## src/rtl/qsys_tabby_pkg.sv

```systemverilog
// Shared constants for the Tabby event controller: register map, read FSM encoding, ID.
// Latency: n/a (constants only).
// Backpressure: n/a.
package qsys_tabby_pkg;

    // Word addresses of the register map
    localparam logic [4:0] REG_RAW      = 5'd0;
    localparam logic [4:0] REG_PEND     = 5'd1;
    localparam logic [4:0] REG_MASK     = 5'd2;
    localparam logic [4:0] REG_EDGE     = 5'd3;
    localparam logic [4:0] REG_POL      = 5'd4;
    localparam logic [4:0] REG_FORCE    = 5'd5;
    localparam logic [4:0] REG_STATUS   = 5'd6;
    localparam logic [4:0] REG_ID       = 5'd7;
    localparam logic [4:0] REG_CNT_BASE = 5'd8;

    // Read handshake states
    localparam logic [1:0] RD_IDLE = 2'd0;
    localparam logic [1:0] RD_RD1  = 2'd1;
    localparam logic [1:0] RD_RD2  = 2'd2;

    localparam logic [31:0] DEF_ID_VALUE = 32'h5445_5643;

    // Expand the 4 byte enables into a 32-bit per-bit lane mask
    function automatic logic [31:0] be_to_mask(input logic [3:0] be);
        return {{8{be[3]}}, {8{be[2]}}, {8{be[1]}}, {8{be[0]}}};
    endfunction

endpackage

```

## src/rtl/qsys_tabby_evt_sync.sv

```systemverilog
// One event line: input synchronizer, previous-value flop, edge/level detect.
// Latency: SYNC_STAGES cycles pin to lvl; evt_set/evt_rise are combinational from the flops.
// Backpressure: none, free-running every cycle.
module qsys_tabby_evt_sync
    import qsys_tabby_pkg::*;
#(
    parameter int SYNC_STAGES = 2
) (
    input  logic clk,
    input  logic rst_n,
    input  logic evt_in,
    input  logic pol,
    input  logic edge_mode,
    output logic lvl,
    output logic evt_set,
    output logic evt_rise
);

    logic [SYNC_STAGES-1:0] sync_q, sync_d;
    logic                   prev_q, prev_d;
    logic                   act, act_prev;

    // Shift the raw pin through the synchronizer; remember last synchronized level
    always_comb begin
        sync_d = {sync_q[SYNC_STAGES-2:0], evt_in};
        prev_d = sync_q[SYNC_STAGES-1];
    end

    // Synchronizer and previous-value state
    always_ff @(posedge clk or negedge rst_n) begin
        if (!rst_n) begin
            sync_q <= '0;
            prev_q <= 1'b0;
        end else begin
            sync_q <= sync_d;
            prev_q <= prev_d;
        end
    end

    // Polarity folds the falling-edge / active-low case into the same detector
    always_comb begin
        lvl      = sync_q[SYNC_STAGES-1];
        act      = lvl ^ pol;
        act_prev = prev_q ^ pol;
        evt_rise = act & ~act_prev;
        evt_set  = edge_mode ? evt_rise : act;
    end

endmodule

```

## src/rtl/qsys_tabby_evtctl.sv

```systemverilog
// Avalon-MM event/interrupt controller: sync, detect, pend, mask, irq. Optional per-line event counters under QSYS_TABBY_EVTCTL_CNT_EN.
// Latency: pin to irq SYNC_STAGES+2 cycles; writes 1 cycle; reads readdatavalid 2 cycles after acceptance.
// Backpressure: waitrequest high for the 2 cycles after an accepted read; one outstanding read at a time.
module qsys_tabby_evtctl
    import qsys_tabby_pkg::*;
#(
    parameter int          NUM_EVT     = 10,
    parameter int          SYNC_STAGES = 2,
    parameter logic [31:0] ID_VALUE    = DEF_ID_VALUE
) (
    input  logic               csi_MCLK_clk,
    input  logic               rsi_MRST_reset_n,
    input  logic [4:0]         avs_S1_address,
    input  logic               avs_S1_read,
    input  logic               avs_S1_write,
    input  logic [31:0]        avs_S1_writedata,
    input  logic [3:0]         avs_S1_byteenable,
    output logic [31:0]        avs_S1_readdata,
    output logic               avs_S1_readdatavalid,
    output logic               avs_S1_waitrequest,
    input  logic [NUM_EVT-1:0] coe_EVT_in,
    output logic [NUM_EVT-1:0] ins_IRQ_irq
);

    logic [NUM_EVT-1:0] pend_q, pend_d, mask_q, mask_d, edge_q, edge_d, pol_q, pol_d;
    logic [NUM_EVT-1:0] irq_q, irq_d;
    logic [NUM_EVT-1:0] lvl_sync, evt_set, evt_rise;
    logic [NUM_EVT-1:0] wmask, wbits, w1c, frc;
    logic [31:0]        be_lanes, rd_mux;
    logic [31:0]        snap_q, snap_d, rdata_q, rdata_d;
    logic [1:0]         rd_st_q, rd_st_d;
    logic               wr_acc;
    logic               unused_bits;

    for (genvar gi = 0; gi < NUM_EVT; gi++) begin : g_line
        qsys_tabby_evt_sync #(.SYNC_STAGES(SYNC_STAGES)) u_sync (
            .clk       (csi_MCLK_clk),
            .rst_n     (rsi_MRST_reset_n),
            .evt_in    (coe_EVT_in[gi]),
            .pol       (pol_q[gi]),
            .edge_mode (edge_q[gi]),
            .lvl       (lvl_sync[gi]),
            .evt_set   (evt_set[gi]),
            .evt_rise  (evt_rise[gi])
        );
    end

    // Writes stall while a read is in flight; bits above NUM_EVT are simply dropped
    always_comb begin
        avs_S1_waitrequest = (rd_st_q != RD_IDLE);
        wr_acc   = avs_S1_write & ~avs_S1_waitrequest;
        be_lanes = be_to_mask(avs_S1_byteenable);
        wmask    = be_lanes[NUM_EVT-1:0];
        wbits    = avs_S1_writedata[NUM_EVT-1:0] & wmask;
    end

    // Register writes and pending update; a detected event always beats a same-cycle W1C
    always_comb begin
        mask_d = mask_q;
        edge_d = edge_q;
        pol_d  = pol_q;
        w1c    = '0;
        frc    = '0;
        if (wr_acc) begin
            case (avs_S1_address)
                REG_PEND:  w1c    = wbits;
                REG_MASK:  mask_d = (mask_q & ~wmask) | wbits;
                REG_EDGE:  edge_d = (edge_q & ~wmask) | wbits;
                REG_POL:   pol_d  = (pol_q  & ~wmask) | wbits;
                REG_FORCE: frc    = wbits;
                default: ;
            endcase
        end
        pend_d = (pend_q & ~w1c) | evt_set | frc;
        irq_d  = pend_q & mask_q;
    end

    // Control/status register state and registered interrupt vector
    always_ff @(posedge csi_MCLK_clk or negedge rsi_MRST_reset_n) begin
        if (!rsi_MRST_reset_n) begin
            pend_q <= '0;
            mask_q <= '0;
            edge_q <= '0;
            pol_q  <= '0;
            irq_q  <= '0;
        end else begin
            pend_q <= pend_d;
            mask_q <= mask_d;
            edge_q <= edge_d;
            pol_q  <= pol_d;
            irq_q  <= irq_d;
        end
    end

`ifdef QSYS_TABBY_EVTCTL_CNT_EN
    logic [7:0] cnt_q [NUM_EVT];
    logic [7:0] cnt_d [NUM_EVT];

    // Saturating per-line event counters; a clear in the same cycle as an event wins
    always_comb begin
        for (int i = 0; i < NUM_EVT; i++) begin
            cnt_d[i] = cnt_q[i];
            if (wr_acc && avs_S1_byteenable[0] &&
                ({27'd0, avs_S1_address} == 32'(REG_CNT_BASE) + 32'(i))) begin
                cnt_d[i] = 8'd0;
            end else if (evt_rise[i] && (cnt_q[i] != 8'hFF)) begin
                cnt_d[i] = cnt_q[i] + 8'd1;
            end
        end
    end

    // Counter state
    always_ff @(posedge csi_MCLK_clk or negedge rsi_MRST_reset_n) begin
        if (!rsi_MRST_reset_n) begin
            for (int i = 0; i < NUM_EVT; i++) cnt_q[i] <= 8'd0;
        end else begin
            for (int i = 0; i < NUM_EVT; i++) cnt_q[i] <= cnt_d[i];
        end
    end
`endif

    // Read mux over the live register state (sampled into the snapshot on acceptance)
    always_comb begin
        rd_mux = '0;
        case (avs_S1_address)
            REG_RAW:    rd_mux = 32'(lvl_sync);
            REG_PEND:   rd_mux = 32'(pend_q);
            REG_MASK:   rd_mux = 32'(mask_q);
            REG_EDGE:   rd_mux = 32'(edge_q);
            REG_POL:    rd_mux = 32'(pol_q);
            REG_STATUS: rd_mux = 32'(pend_q & mask_q);
            REG_ID:     rd_mux = ID_VALUE;
            default:    rd_mux = '0;
        endcase
`ifdef QSYS_TABBY_EVTCTL_CNT_EN
        for (int i = 0; i < NUM_EVT; i++) begin
            if ({27'd0, avs_S1_address} == 32'(REG_CNT_BASE) + 32'(i)) rd_mux = {24'd0, cnt_q[i]};
        end
`endif
    end

    // Read FSM: snapshot at acceptance so a same-cycle write is not visible, then two wait cycles
    always_comb begin
        rd_st_d = rd_st_q;
        snap_d  = snap_q;
        rdata_d = rdata_q;
        case (rd_st_q)
            RD_IDLE: begin
                if (avs_S1_read) begin
                    rd_st_d = RD_RD1;
                    snap_d  = rd_mux;
                end
            end
            RD_RD1: begin
                rd_st_d = RD_RD2;
                rdata_d = snap_q;
            end
            RD_RD2:  rd_st_d = RD_IDLE;
            default: rd_st_d = RD_IDLE;
        endcase
    end

    // Read FSM state; reset drops any read in flight
    always_ff @(posedge csi_MCLK_clk or negedge rsi_MRST_reset_n) begin
        if (!rsi_MRST_reset_n) begin
            rd_st_q <= RD_IDLE;
            snap_q  <= '0;
            rdata_q <= '0;
        end else begin
            rd_st_q <= rd_st_d;
            snap_q  <= snap_d;
            rdata_q <= rdata_d;
        end
    end

    // Output drive
    always_comb begin
        avs_S1_readdata      = rdata_q;
        avs_S1_readdatavalid = (rd_st_q == RD_RD2);
        ins_IRQ_irq          = irq_q;
    end

`ifdef QSYS_TABBY_EVTCTL_CNT_EN
    assign unused_bits = ^{be_lanes, avs_S1_writedata};
`else
    assign unused_bits = ^{be_lanes, avs_S1_writedata, evt_rise};
`endif

endmodule

```

## config.mk

```make
export PLATFORM = ihp-sg13g2
export DESIGN_NAME = qsys_tabby_evtctl
export DESIGN_NICKNAME = d
export VERILOG_FILES = /design/src/rtl/qsys_tabby_pkg.sv /design/src/rtl/qsys_tabby_evt_sync.sv /design/src/rtl/qsys_tabby_evtctl.sv
export SDC_FILE = /design/constraint.sdc
export NUM_CORES = 1
export LEC_CHECK = 0
export CELL_PAD_IN_SITES_DETAIL_PLACEMENT = 0
export CELL_PAD_IN_SITES_GLOBAL_PLACEMENT = 1
export CORE_MARGIN = 17
export CORE_UTILIZATION = 40
export CTS_CLUSTER_SIZE = 4
export DETAILED_ROUTE_END_ITERATION = 10
export DONT_BUFFER_PORTS = 1
export PLACE_DENSITY_LB_ADDON = 0.12
export SYNTH_ARGS = -nofsm -noshare
export SYNTH_HDL_FRONTEND = slang
export SYNTH_HIERARCHICAL = 1
export SYNTH_SLANG_ARGS = --single-unit
export TNS_END_PERCENT = 100
```

## constraint.sdc

```tcl
create_clock -name csi_MCLK_clk -period 1.07 [get_ports csi_MCLK_clk]
set_clock_uncertainty 0.05 [all_clocks]
set_input_delay 0.214 -clock csi_MCLK_clk [delete_from_list [all_inputs] [get_ports csi_MCLK_clk]]
set_output_delay 0.214 -clock csi_MCLK_clk [all_outputs]
set_load 0.1 [all_outputs]
```

== Word-level counts from Yosys, hierarchy flattened ==
Cells that the tools add are included.

* Register bits after elaboration: 146
* Bits of input ports: 55
* Logic and storage cells: 118
* Output and inout port bits: 44

* Equality and inequality tests: 10
* Multiplexer cells: 17
* Reduce and logical (&&, ||, !) cells: 7
* Bitwise operators: 56

{| class="wikitable"
|+ Operator list
! kind !! count
|-
| $pmux 31 s7 || 1
|-
| $and 10x10->10 || 7
|-
| $or 10x10->10 || 5
|-
| $mux 10 || 4
|-
| $eq 5x3->1 const B || 4
|-
| $not 10->10 || 2
|-
| $xor 1x1->1 || 20
|-
| $and 1x1->1 || 11
|-
| $not 1->1 || 11
|-
| $eq 5x2->1 const B || 2
|-
| $mux 1 || 10
|-
| $reduce_and 2->1 || 4
|-
| $eq 5x1->1 const B || 1
|-
| $logic_not 5->1 || 1
|-
| $pmux 2 s2 || 1
|-
| $eq 2x1->1 const B || 1
|-
| $eq 2x2->1 const B || 1
|-
| $logic_not 2->1 || 1
|-
| $mux 2 || 1
|-
| $ne 2x2->1 const B || 1
|-
| $reduce_bool 2->1 || 1
|}

== Depth between registers and ports, before layout ==
Gate-level depths: netlist (run 1).

* Depth in word-level cells: 8
* Depth in mapped cells: 8
* Depth with buffers taken out: 6

== Hierarchy ==
Netlist (run 1), hierarchy kept.

{| class="wikitable"
|+ Modules (own cells, without submodules)
! module !! seq. area each (sq um) !! times used !! cells an instance !! area each (sq um)
|-
| qsys_tabby_evtctl || 3625.2 || 1 || 334 || 6301.0
|-
| qsys_tabby_evt_sync || 147.0 || 10 || 10 || 214.1
|}

== Least setup slack after synthesis (run 1) ==
OpenSTA, ideal clock, no wires.

* Path kind: reg-to-output
* From: register avs_S1_readdata[28] (netlist name)
* To: output port avs_S1_readdata[12]
* Cell stages (with the launch flop): 2
* Path buffers: 1
* Path slack: -0.118 ns
* Arrival: 0.924 ns
* Cell sequence: dfrbpq_1 -> buf_1

{| class="wikitable"
|+ RTL lines
! what !! RTL line !! source
|-
| end: declaration || qsys_tabby_evtctl.sv:18 || <nowiki>output logic [31:0] avs_S1_readdata,</nowiki>
|}

== Final worst setup path (run 1) ==
* From: register rd_st_q[1]
* To: register pol_q[5]

* Cells in the longest elaborated chain, start to end: 4

{| class="wikitable"
|+ RTL lines
! what !! RTL line !! source
|-
| start: declaration || qsys_tabby_evtctl.sv:31 || <nowiki>logic [1:0] rd_st_q, rd_st_d;</nowiki>
|-
| start signal: assignment || qsys_tabby_evtctl.sv:170 || <nowiki>rd_st_q <= rd_st_d;</nowiki>
|-
| $reduce_bool 2->1 || qsys_tabby_evtctl.sv:50 || <nowiki>avs_S1_waitrequest = (rd_st_q != RD_IDLE);</nowiki>
|-
| $not 1->1 || qsys_tabby_evtctl.sv:51 || <nowiki>wr_acc = avs_S1_write & ~avs_S1_waitrequest;</nowiki>
|-
| $and 1x1->1 || qsys_tabby_evtctl.sv:51 ||
|-
| $reduce_and 2->1 (no source line) || -- ||
|-
| end signal: assignment || qsys_tabby_evtctl.sv:90 || <nowiki>pol_q <= pol_d;</nowiki>
|-
| end: declaration || qsys_tabby_evtctl.sv:25 || <nowiki>logic [NUM_EVT-1:0] pend_q, pend_d, mask_q, mask_d, edge_q, edge_d, pol_q, pol_d;</nowiki>
|}

No other way between the ends.
A chain may end at the register's enable or synchronous reset.

==> reports/summary.txt, run 1 <==
==================================================================================
Result of the run ................................................... finished, violations left
Failing checks ...................................................... negative hold slack, max-fanout violations, negative setup slack
Global-route wire length before repair ..............................     23400 um
Slack of the worst reg-to-reg path ..................................    -0.002 ns
Drt total wl ........................................................     15300 um
Number of instances in the synthesized netlist ......................          414
# fillers ...........................................................         1109
Number of buffers on the longest clock path .........................            2
CTS clk-pin slew, worst paths .......................................      0.03 ns
Detailed router's first-iteration violation count ...................          108
Critical Path AT ....................................................      1.20 ns
Setup repair after global routing missed its margin .................         true
Global route total overflow .........................................            0
Global placement routability congestion .............................        0.490
Starting density of the core ........................................        41.1%
Number of warnings reported in the yosys synthesis log ..............           13
Startpoint kind of the worst setup timing path ......................         flop
Max-cap violations ..................................................            0
FF-to-FF Start ......................................................   rd_st_q[1]
Area grow syn2layout ................................................        21.5%
Number of hold violations in the final report .......................           71
Overall global routing resource usage ...............................        6.79%
Number of top-level pins ............................................           99
Via count ...........................................................         3092
Summed instance area of the synthesized netlist .....................    8220 um^2
Site Rows ...........................................................           37
CP required .........................................................      1.20 ns
Via-per-instance ratio ..............................................         6.07
Count of TritonRoute iterations in the first routing pass ...........            4
R2r endpoint ........................................................     pol_q[5]
Post-layout utilization of the core .................................        50.0%
Setup TNS ...........................................................  -0.00555 ns
Worst setup timing slack at the placement stage .....................   -0.0903 ns
Number of levels in the clock H-tree ................................            4
Post-route DRC ......................................................            0
Sum of net half-perimeters after detailed placement .................     10500 um
Number of global-route vias before repair ...........................         3310
Routed len/inst .....................................................      30.1 um
HP Class ............................................................  in -> async
Maximum operating frequency .........................................      933 MHz
Core Region .........................................................   20000 um^2
Max Transition Viols Final ..........................................            0
Final #Nets .........................................................          558
X dimension of the die ..............................................       177 um
Crit path capture type ..............................................         flop
TritonCTS buffer count ..............................................           17
Max-slew headroom at the worst pin ..................................        91.3%
Number of antenna violations at the first check in global routing ...            0
Worst-path fanout max ...............................................            6
Port Buffer Count ...................................................            0
Final non-filler cell area ..........................................    9990 um^2
TritonCTS clock tree ................................................        built
Average cell area after synthesis ...................................    19.9 um^2
Root Driver ......................................................... sg13g2_buf_8
Sinks on the clock net ..............................................          104
Clock network latency to the later pin of the worst-skew pair .......      0.30 ns
Final Setup Violations ..............................................            4
FF-to-FF path depth .................................................            6
Pins over their fanout limit ........................................            1
Full die area .......................................................   31500 um^2
Power Density ....................................................... 1090 nW/um^2
Final worst slack ...................................................  -0.00227 ns
Share of final-layout standard cells stronger than drive strength 1 .        14.5%
Well Taps ...........................................................            0
Crit path time final ................................................      1.07 ns
Min Hold Slack ......................................................   -0.0183 ns
Kind of critical path ...............................................   reg -> reg
Number of routed nets with antenna violations .......................            0
Transition time of the tightest slew-check pin ......................     0.219 ns
Die height ..........................................................       177 um
Worst vdd rail ir drop ..............................................      16.2 mV
Placement-stage cell area ...........................................    8730 um^2
Number of antenna cells inserted ....................................            0
Pin count of the biggest net entering global routing ................          105
Final worst path period share .......................................         100%
Leak ................................................................       699 nW
==================================================================================
==> layer usage <==
metal	up-vias	track usage [%]	wire length, um
Metal1	1664	-	-
Metal2	1412	16.7	8350
Metal3	16	11.1	6880
Metal4	0	0	82
Metal5	-	0	0
==> cell type report <==
type	instances	area (um^2)	share of cell area, %
Clock inverter	8	43.5	0.436
Timing Repair Buffer	95	1170	11.7
Tie cell	13	94.3	0.944
Clock buffer	17	749	7.50
Sequential cell	104	5100	51.0
Multi-Input combinational cell	240	2660	26.6
Inverter	32	180	1.80
==> layout by cell type, fill, tap and decap left out, drive strengths merged <==
cell type    count
tielo           13
nor2            10
mux2            35
a22oi           10
buf             91
nor2b            4
nand4            1
nand3b           3
nand2           31
nor4             2
and4             1
nor3             4
o21ai           46
nand3           10
and3             2
a21o            15
a21oi           17
inv             40
dlygate4sd3     21
a221oi          13
and2            18
nand2b          17
dfrbpq         104
mux4             1
==> per-stage QoR <==
| step | total power [mW] | instances | hold slack, ns |
|---|---|---|---|
| global placement | 7.41 | 457 | 0.134 |
| finish | 10.9 | 509 | -0.0183 |
| CTS | 10.9 | 503 | 0.0101 |
| global route | 11.2 | 509 | 0.0133 |
| floorplan | 7.13 | 426 | 0.134 |
| detailed placement | 7.43 | 457 | 0.134 |
==> state kept, by name, summed over array words and instances, names as in the netlist <==
| signal | count |
|---|---|
| mask_q | 10 |
| pend_q | 10 |
| avs_S1_readdata | 11 |
| g_line.u_sync/prev_q | 10 |
| g_line.u_sync/sync_q | 20 |
| edge_q | 10 |
| snap_q | 11 |
| pol_q | 10 |
| rd_st_q | 2 |
| ins_IRQ_irq | 10 |
==> how the worst max path moves through the flow <==
| stage | from | endpoint | cells past startpoint |
|---|---|---|---|
| 6_report | rd_st_q[1] | pol_q[5] | 6 |
| 5_1_grt | rd_st_q[1] | pol_q[5] | 6 |
| 4_1_cts | rd_st_q[1] | avs_S1_readdatavalid | 3 |
| 3_5_place_dp | avs_S1_address[2] | edge_q[3] | 6 |
| 3_3_place_gp | avs_S1_address[2] | edge_q[2] | 6 |
| 2_1_floorplan | rd_st_q[0] | pol_q[2] | 6 |
==> report_power, final <==
| part | total [mW] | switching (mW) | internal, mW |
|---|---|---|---|
| Sequential | 5.91 | 0.159 | 5.75 |
| Combinational | 1.57 | 1.12 | 0.452 |
| Clock | 3.38 | 1.12 | 2.26 |
==> timing repair <==
item	CTS	global route
gates resized for setup	7	9
pin swaps	1	5
setup endpoints to repair	26	39
hold buffers	20	1
setup buffers	1	5
endpoints found under the hold margin	49	2
==> critical path: stages (launching register included) <==
cell	delay, ns
sg13g2_dfrbpq_2	0.18
sg13g2_nor2_2	0.06
sg13g2_and3_2	0.19
sg13g2_buf_1	0.10
sg13g2_and2_2	0.13
sg13g2_buf_8	0.10
sg13g2_mux2_1	0.15
No activity file was read; power rests on OpenSTA's default activity.
==> run 2, diff against run 1 <==
Settings changed: CELL_PAD_IN_SITES_DETAIL_PLACEMENT 0 to default, CELL_PAD_IN_SITES_GLOBAL_PLACEMENT 1 to default.
==> run 2 against run 1 <==
Effect of this change:
- sequential power about the same
- highest routed layer unchanged
- maximum frequency rose by 1.4%
- global-route usage about the same
- register-to-register slack better by 0.05 ns
- sequential share of layout area shrank 0.15 points
- non-clock buffer count shrank 2
- power rose by 0.93%
- die area is the same
- routed wire length is 1.2% lower
- the run ends with negative hold slack, max-fanout violations unresolved
- critical path depth decreased by 3
- worst setup slack better by 0.015 ns
==> reports/summary.txt, run 2 (synthesis gave the netlist of run 1 again) <==
==================================================================================
Root Driver ......................................................... sg13g2_buf_8
Clock network latency to the later pin of the worst-skew pair .......      0.30 ns   about the same
Switching fraction of total power ...................................        22.2%   +0.069 points
Via count ...........................................................         3154   +2.0%
Commonest cells after routing, fill and taps aside .................. sg13g2_dfrbpq_1, sg13g2_o21ai_1, sg13g2_inv_1
Sinks on the clock net ..............................................          104   unchanged
Final worst path period share .......................................        98.8%   -1.4 points
Pin count of the biggest net entering global routing ................           96   -8.6%
Number of top-level pins ............................................           99   unchanged
Combined flip-flop and latch cell area ..............................    5100 um^2   unchanged
Worst setup timing slack at the placement stage .....................    -0.108 ns   -0.0172 ns
Max-cap violations ..................................................            0   unchanged
CP required .........................................................      0.81 ns   -0.39 ns
Die height ..........................................................       177 um   unchanged
Starting density of the core ........................................        41.1%   unchanged
Failing checks ...................................................... negative hold slack, max-fanout violations
Full die area .......................................................   31500 um^2   unchanged
Port Buffer Count ...................................................            0   unchanged
X dimension of the die ..............................................       177 um   unchanged
Max-slew headroom at the worst pin ..................................        88.3%   -2.9 points
Final Setup Violations ..............................................            0   -4
Routed len/inst .....................................................      29.5 um   -2.1%
Result of the run ................................................... finished, violations left
Worst-path fanout max ...............................................            2   -4
Setup repair after global routing missed its margin .................         true
Clock share of power ................................................        31.8%   +0.7 points
CTS clk-pin slew, worst paths .......................................      0.03 ns   about the same
Most common cell after layout, fill and taps aside .................. sg13g2_dfrbpq_1
Worst vdd rail ir drop ..............................................      21.4 mV   +32%
Crit path time final ................................................      1.06 ns   -0.0153 ns
Area grow syn2layout ................................................        21.9%
Startpoint kind of the worst setup timing path ......................         flop
Max Transition Viols Final ..........................................            0   unchanged
TritonCTS clock tree ................................................        built
Drt total wl ........................................................     15100 um   -1.2%
Kind of critical path ...............................................   reg -> out
Cell-by-cell listing of the critical path ........................... buf_1, nor2b_2, buf_8
Number of antenna violations at the first check in global routing ...            0   unchanged
Sum of net half-perimeters after detailed placement .................     10500 um   -0.48%
Transition time of the tightest slew-check pin ......................     0.292 ns   +0.0730 ns
Number of global-route vias before repair ...........................         3346   +1.1%
Number of antenna cells inserted ....................................            0   unchanged
Core Region .........................................................   20000 um^2   unchanged
Slack of the worst reg-to-reg path ..................................      0.05 ns   +0.05 ns
Final worst slack ...................................................    0.0130 ns   +0.0153 ns
# fillers ...........................................................         1107   -0.18%
Overall global routing resource usage ...............................        6.75%   -0.035 points
FF-to-FF Start ......................................................   rd_st_q[1]
Maximum operating frequency .........................................      946 MHz   +1.4%
Site Rows ...........................................................           37   unchanged
Int Pwr .............................................................      8.53 mW   +0.84%
Detailed router's first-iteration violation count ...................          187   +73%
Via-per-instance ratio ..............................................         6.14   +1.0%
Post-route DRC ......................................................            0   unchanged
R2r endpoint ........................................................     pol_q[2]
Combinational fraction of design power ..............................        14.4%   about the same
Number of hold violations in the final report .......................           20   -72%
Critical Path AT ....................................................      0.79 ns   -0.41 ns
Power Density ....................................................... 1090 nW/um^2   +0.64%
Count of TritonRoute iterations in the first routing pass ...........            4   unchanged
Min Hold Slack ......................................................   -0.0194 ns   -0.00108 ns
Final #Nets .........................................................          556   -0.36%
Global placement routability congestion .............................        0.495   +1.0%
Sequential cell fraction of total power .............................        53.9%   -0.5 points
Net switching power of the design ...................................      2.43 mW   +1.2%
Largest register by flop count ...................................... g_line.u_sync/sync_q
Number of flip-flops in the largest register ........................           20   unchanged
Number of routed nets with antenna violations .......................            0   unchanged
Combined area of the multi-input logic cells ........................    2660 um^2   about the same
HP Class ............................................................  in -> async
Number of levels in the clock H-tree ................................            4   unchanged
Leak ................................................................       696 nW   -0.35%
Crit path max-delay cell type ....................................... sg13g2_dfrbpq_1
Share of final-layout standard cells stronger than drive strength 1 .        14.8%   +0.25 points
Global route total overflow .........................................            0   unchanged
Number of buffers on the longest clock path .........................            2   unchanged
Pins over their fanout limit ........................................            2   +1
Well Taps ...........................................................            0   unchanged
Crit path capture type ..............................................  output port
TritonCTS buffer count ..............................................           17   unchanged
Critical Path Max Stage Delay .......................................      0.18 ns   about the same
Global-route wire length before repair ..............................     23600 um   +0.95%
FF-to-FF path depth .................................................            5   -1
==================================================================================
==> run 2: metal layers <==
layer,up-vias,routed length (um),GRT usage [%]
Metal1,1668,-,-
Metal2,1444,8190,17.0
Metal3,42,6740,10.6
Metal4,0,207,0.172
Metal5,-,0,0
==> run 2: timing repair <==
item	CTS	global route
setup buffers	0	1
hold endpoints to repair	59	10
setup endpoints to repair	27	39
gates resized for setup	8	9
hold buffers	21	1
pin swaps	0	5
==> run 2: power groups by stage <==
stage / clock [mW] / sequential, mW / combinational, mW
2_1_floorplan: 0 / 6.51 / 0.623
3_3_place_gp: 0 / 5.94 / 1.48
3_5_place_dp: 0 / 5.95 / 1.49
4_1_cts: 3.55 / 5.91 / 1.57
5_1_grt: 3.70 / 5.94 / 1.67
6_report: 3.48 / 5.90 / 1.57
==> run 2: area by class of cell <==
cell class	instances	share of cell area [%]
multi-input combinational	240	26.5
clock inverter	8	0.434
inverter	32	1.76
sequential	104	50.9
tie	13	0.941
timing repair buffer	93	11.5
clock buffer	24	7.98
==> run 2: worst max-delay path by stage <==
stage | startpoint | end | cells after the start
floorplan | rd_st_q[0] | pol_q[2] | 6
global placement | avs_S1_address[3] | pol_q[9] | 5
detailed placement | avs_S1_address[2] | edge_q[0] | 6
CTS | rd_st_q[1] | avs_S1_readdatavalid | 3
global route | rd_st_q[1] | avs_S1_readdatavalid | 3
finish | rd_st_q[1] | avs_S1_readdatavalid | 3
==> run 2: through the flow <==
stage          setup TNS (ns)  area, um^2  total power, mW  utilization (%)  cells
5_1_grt                -0.102       10000             11.3             50.1    514
3_3_place_gp            -2.42        8740             7.42             43.7    458
3_5_place_dp            -2.73        8740             7.44             43.7    458
6_report                    0       10000             11.0             50.1    514
2_1_floorplan        -0.00391        8340             7.13                -    426
4_1_cts              -0.00435        9960             11.0             49.8    511
==> run 2: worst max-delay path: cells and delay by family (launching register included) <==
family / cells / cell delay [ns]
buffers and inverters: 2 / 0.20
flip-flops: 1 / 0.18
AND/OR/NAND/NOR: 1 / 0.11
==> run 3, diff against run 2 <==
Settings changed: CTS_BUF_LIST from default to sg13g2_buf_8.
==> run 3 against run 2 <==
Effect of this change:
- the run ends with max-fanout violations unresolved
- die area unchanged
- sequential share of layout area increased by 3.1 points
- via count decreased by 1.0%
- routed wire length decreased by 2.3%
- cell area decreased by 5.8%
- non-clock buffer count decreased by 13
- hold slack improved by 0.052 ns
- sequential power about the same
- worst setup slack improved by 0.034 ns
- clock power decreased by 38%
- register-to-register slack about the same
- power decreased by 13%
- largest power group unchanged
==> reports/summary.txt, run 3 (synthesis gave the netlist of run 1 again) <==
==================================================================================
Result of the run ................................................... finished, violations left
Failing checks ...................................................... max-fanout violations
Number of antenna violations at the first check in global routing ...            0   unchanged
Leak ................................................................       720 nW   +3.4%
Via count ...........................................................         3121   -1.0%
Critical Path AT ....................................................      1.08 ns   +0.29 ns
Number of buffers on the longest clock path .........................            2   unchanged
Crit path time final ................................................      1.02 ns   -0.0344 ns
Port Buffer Count ...................................................            0   unchanged
Count of TritonRoute iterations in the first routing pass ...........            4   unchanged
Max Transition Viols Final ..........................................            0   unchanged
Number of routed nets with antenna violations .......................            0   unchanged
Area grow syn2layout ................................................        14.8%
Global placement routability congestion .............................        0.495   unchanged
Global routing Metal2 resource utilization ..........................        16.7%   -0.34 points
R2r endpoint ........................................................     pol_q[2]
Number of top-level pins ............................................           99   unchanged
Cell-by-cell listing of the critical path ........................... nor2_2, and3_2, and2_2, buf_8, mux2_1
Global route total overflow .........................................            0   unchanged
Pin count of the biggest net entering global routing ................          105   +9.4%
Metal3 track demand over resource in global routing .................        10.4%   -0.17 points
Pins over their fanout limit ........................................            1   -1
GRT Metal4 Usage ....................................................      0.0716%   -0.10 points
Overall global routing resource usage ...............................        6.61%   -0.14 points
Power Density ....................................................... 1010 nW/um^2   -7.2%
Via-per-instance ratio ..............................................         6.23   +1.5%
Final worst path period share .......................................        95.6%   -3.2 points
Commonest cells after routing, fill and taps aside .................. sg13g2_dfrbpq_1, sg13g2_inv_1, sg13g2_o21ai_1
Combined area of the multi-input logic cells ........................    2660 um^2   about the same
Sum of net half-perimeters after detailed placement .................     10500 um   unchanged
Final Setup Violations ..............................................            0   unchanged
TritonCTS clock tree ................................................        built
Detailed router's first-iteration violation count ...................          186   -0.53%
Setup repair after global routing missed its margin .................         true
TritonCTS buffer count ..............................................           17   unchanged
Critical Path Max Stage Delay .......................................      0.20 ns   +0.02 ns
FF-to-FF Start ......................................................   rd_st_q[1]
Clock network latency to the later pin of the worst-skew pair .......      0.24 ns   -0.06 ns
Maximum operating frequency .........................................      978 MHz   +3.4%
CTS clk-pin slew, worst paths .......................................      0.04 ns   about the same
Worst setup timing slack at the placement stage .....................    -0.108 ns   unchanged
Full die area .......................................................   31500 um^2   unchanged
Crit path max-delay cell type ....................................... sg13g2_and3_2
Number of flip-flops in the largest register ........................           20   unchanged
Die height ..........................................................       177 um   unchanged
Max-cap violations ..................................................            0   unchanged
Well Taps ...........................................................            0   unchanged
Core Region .........................................................   20000 um^2   unchanged
Combined flip-flop and latch cell area ..............................    5100 um^2   unchanged
X dimension of the die ..............................................       177 um   unchanged
Drt total wl ........................................................     14800 um   -2.3%
Kind of critical path ...............................................   reg -> reg
Largest register by flop count ...................................... g_line.u_sync/sync_q
Global-route wire length before repair ..............................     23200 um   -1.8%
Final worst slack ...................................................    0.0474 ns   +0.0344 ns
Share of final-layout standard cells stronger than drive strength 1 .        14.8%   -0.016 points
CP required .........................................................      1.13 ns   +0.32 ns
Critical path origin ................................................   rd_st_q[1]
HP Class ............................................................  in -> async
Max-slew headroom at the worst pin ..................................        89.5%   +1.1 points
Number of global-route vias before repair ...........................         3269   -2.3%
Root Driver ......................................................... sg13g2_buf_8
Post-layout utilization of the core .................................        47.2%   -2.9 points
# fillers ...........................................................         1133   +2.3%
Number of hold violations in the final report .......................            0   -100%
Startpoint kind of the worst setup timing path ......................         flop
Post-route DRC ......................................................            0   unchanged
FF-to-FF path depth .................................................            5   unchanged
Sinks on the clock net ..............................................          104   unchanged
Worst-path fanout max ...............................................            6   +4
Routed len/inst .....................................................      29.5 um   +0.28%
Layer with the highest usage after global routing ...................       Metal2
Most common cell after layout, fill and taps aside .................. sg13g2_dfrbpq_1
Site Rows ...........................................................           37   unchanged
Transition time of the tightest slew-check pin ......................     0.264 ns   -0.0283 ns
Crit path capture type ..............................................         flop
Worst vdd rail ir drop ..............................................      13.5 mV   -37%
Slack of the worst reg-to-reg path ..................................      0.05 ns   about the same
Starting density of the core ........................................        41.1%   unchanged
Number of levels in the clock H-tree ................................            4   unchanged
Number of antenna cells inserted ....................................            0   unchanged
Final #Nets .........................................................          543   -2.3%
==================================================================================
run 3: how the worst max path moves through the flow:
| stage | cells after the start | to |
|---|---|---|
| after detailed placement | 6 | edge_q[0] |
| after global placement | 5 | pol_q[9] |
| after CTS | 5 | edge_q[4] |
| after floorplan | 6 | pol_q[2] |
| final | 5 | pol_q[2] |
| after global routing | 5 | pol_q[2] |
run 3: critical path: cells and delay by family (launching register included):
| kind | cells | cell delay [ns] |
|---|---|---|
| and+or+nand+nor | 3 | 0.42 |
| DFF | 1 | 0.18 |
| muxes | 1 | 0.15 |
| buffers and inverters | 1 | 0.10 |
run 3: metrics by stage:
stage          hold WS [ns]  cell area, um^2  cells  TNS (ns)  power (mW)
6_report             0.0327             9450    501         0        9.58
4_1_cts              0.0325             9400    500         0        9.64
3_3_place_gp          0.135             8740    458     -2.42        7.42
3_5_place_dp          0.134             8740    458     -2.73        7.44
5_1_grt              0.0124             9450    501    -0.334        9.91
2_1_floorplan         0.134             8340    426  -0.00391        7.13
run 3: report_power, final:
part           total (mW)  internal (mW)  switching [mW]
Combinational        1.52          0.419            1.10
Clock                2.17           1.20           0.967
Sequential           5.90           5.74           0.156
Total                9.58           7.36            2.22
run 3: area by class of cell:
cell class | instances | area share [%]
flip-flops and latches | 104 | 54.0
multi-input cells | 240 | 28.1
repair buffers | 80 | 9.95
clock buffers | 17 | 4.25
inverters | 32 | 1.84
tie cells | 13 | 0.999
clock inverters | 15 | 0.864
run 3: timing repair:
item | 4_1_cts | 5_1_grt
setup endpoints to repair | 34 | 52
pin swaps | 1 | 6
resized for setup | 5 | 9
hold buffers | 10 | 0
endpoints found under the hold margin | 10 | 0
setup buffers | 0 | 1
run 3: per-layer routing:
metal / routed length (um) / vias up
Metal5: 14 / -
Metal4: 212 / 2
Metal3: 6490 / 52
Metal2: 8080 / 1425
Metal1: - / 1642
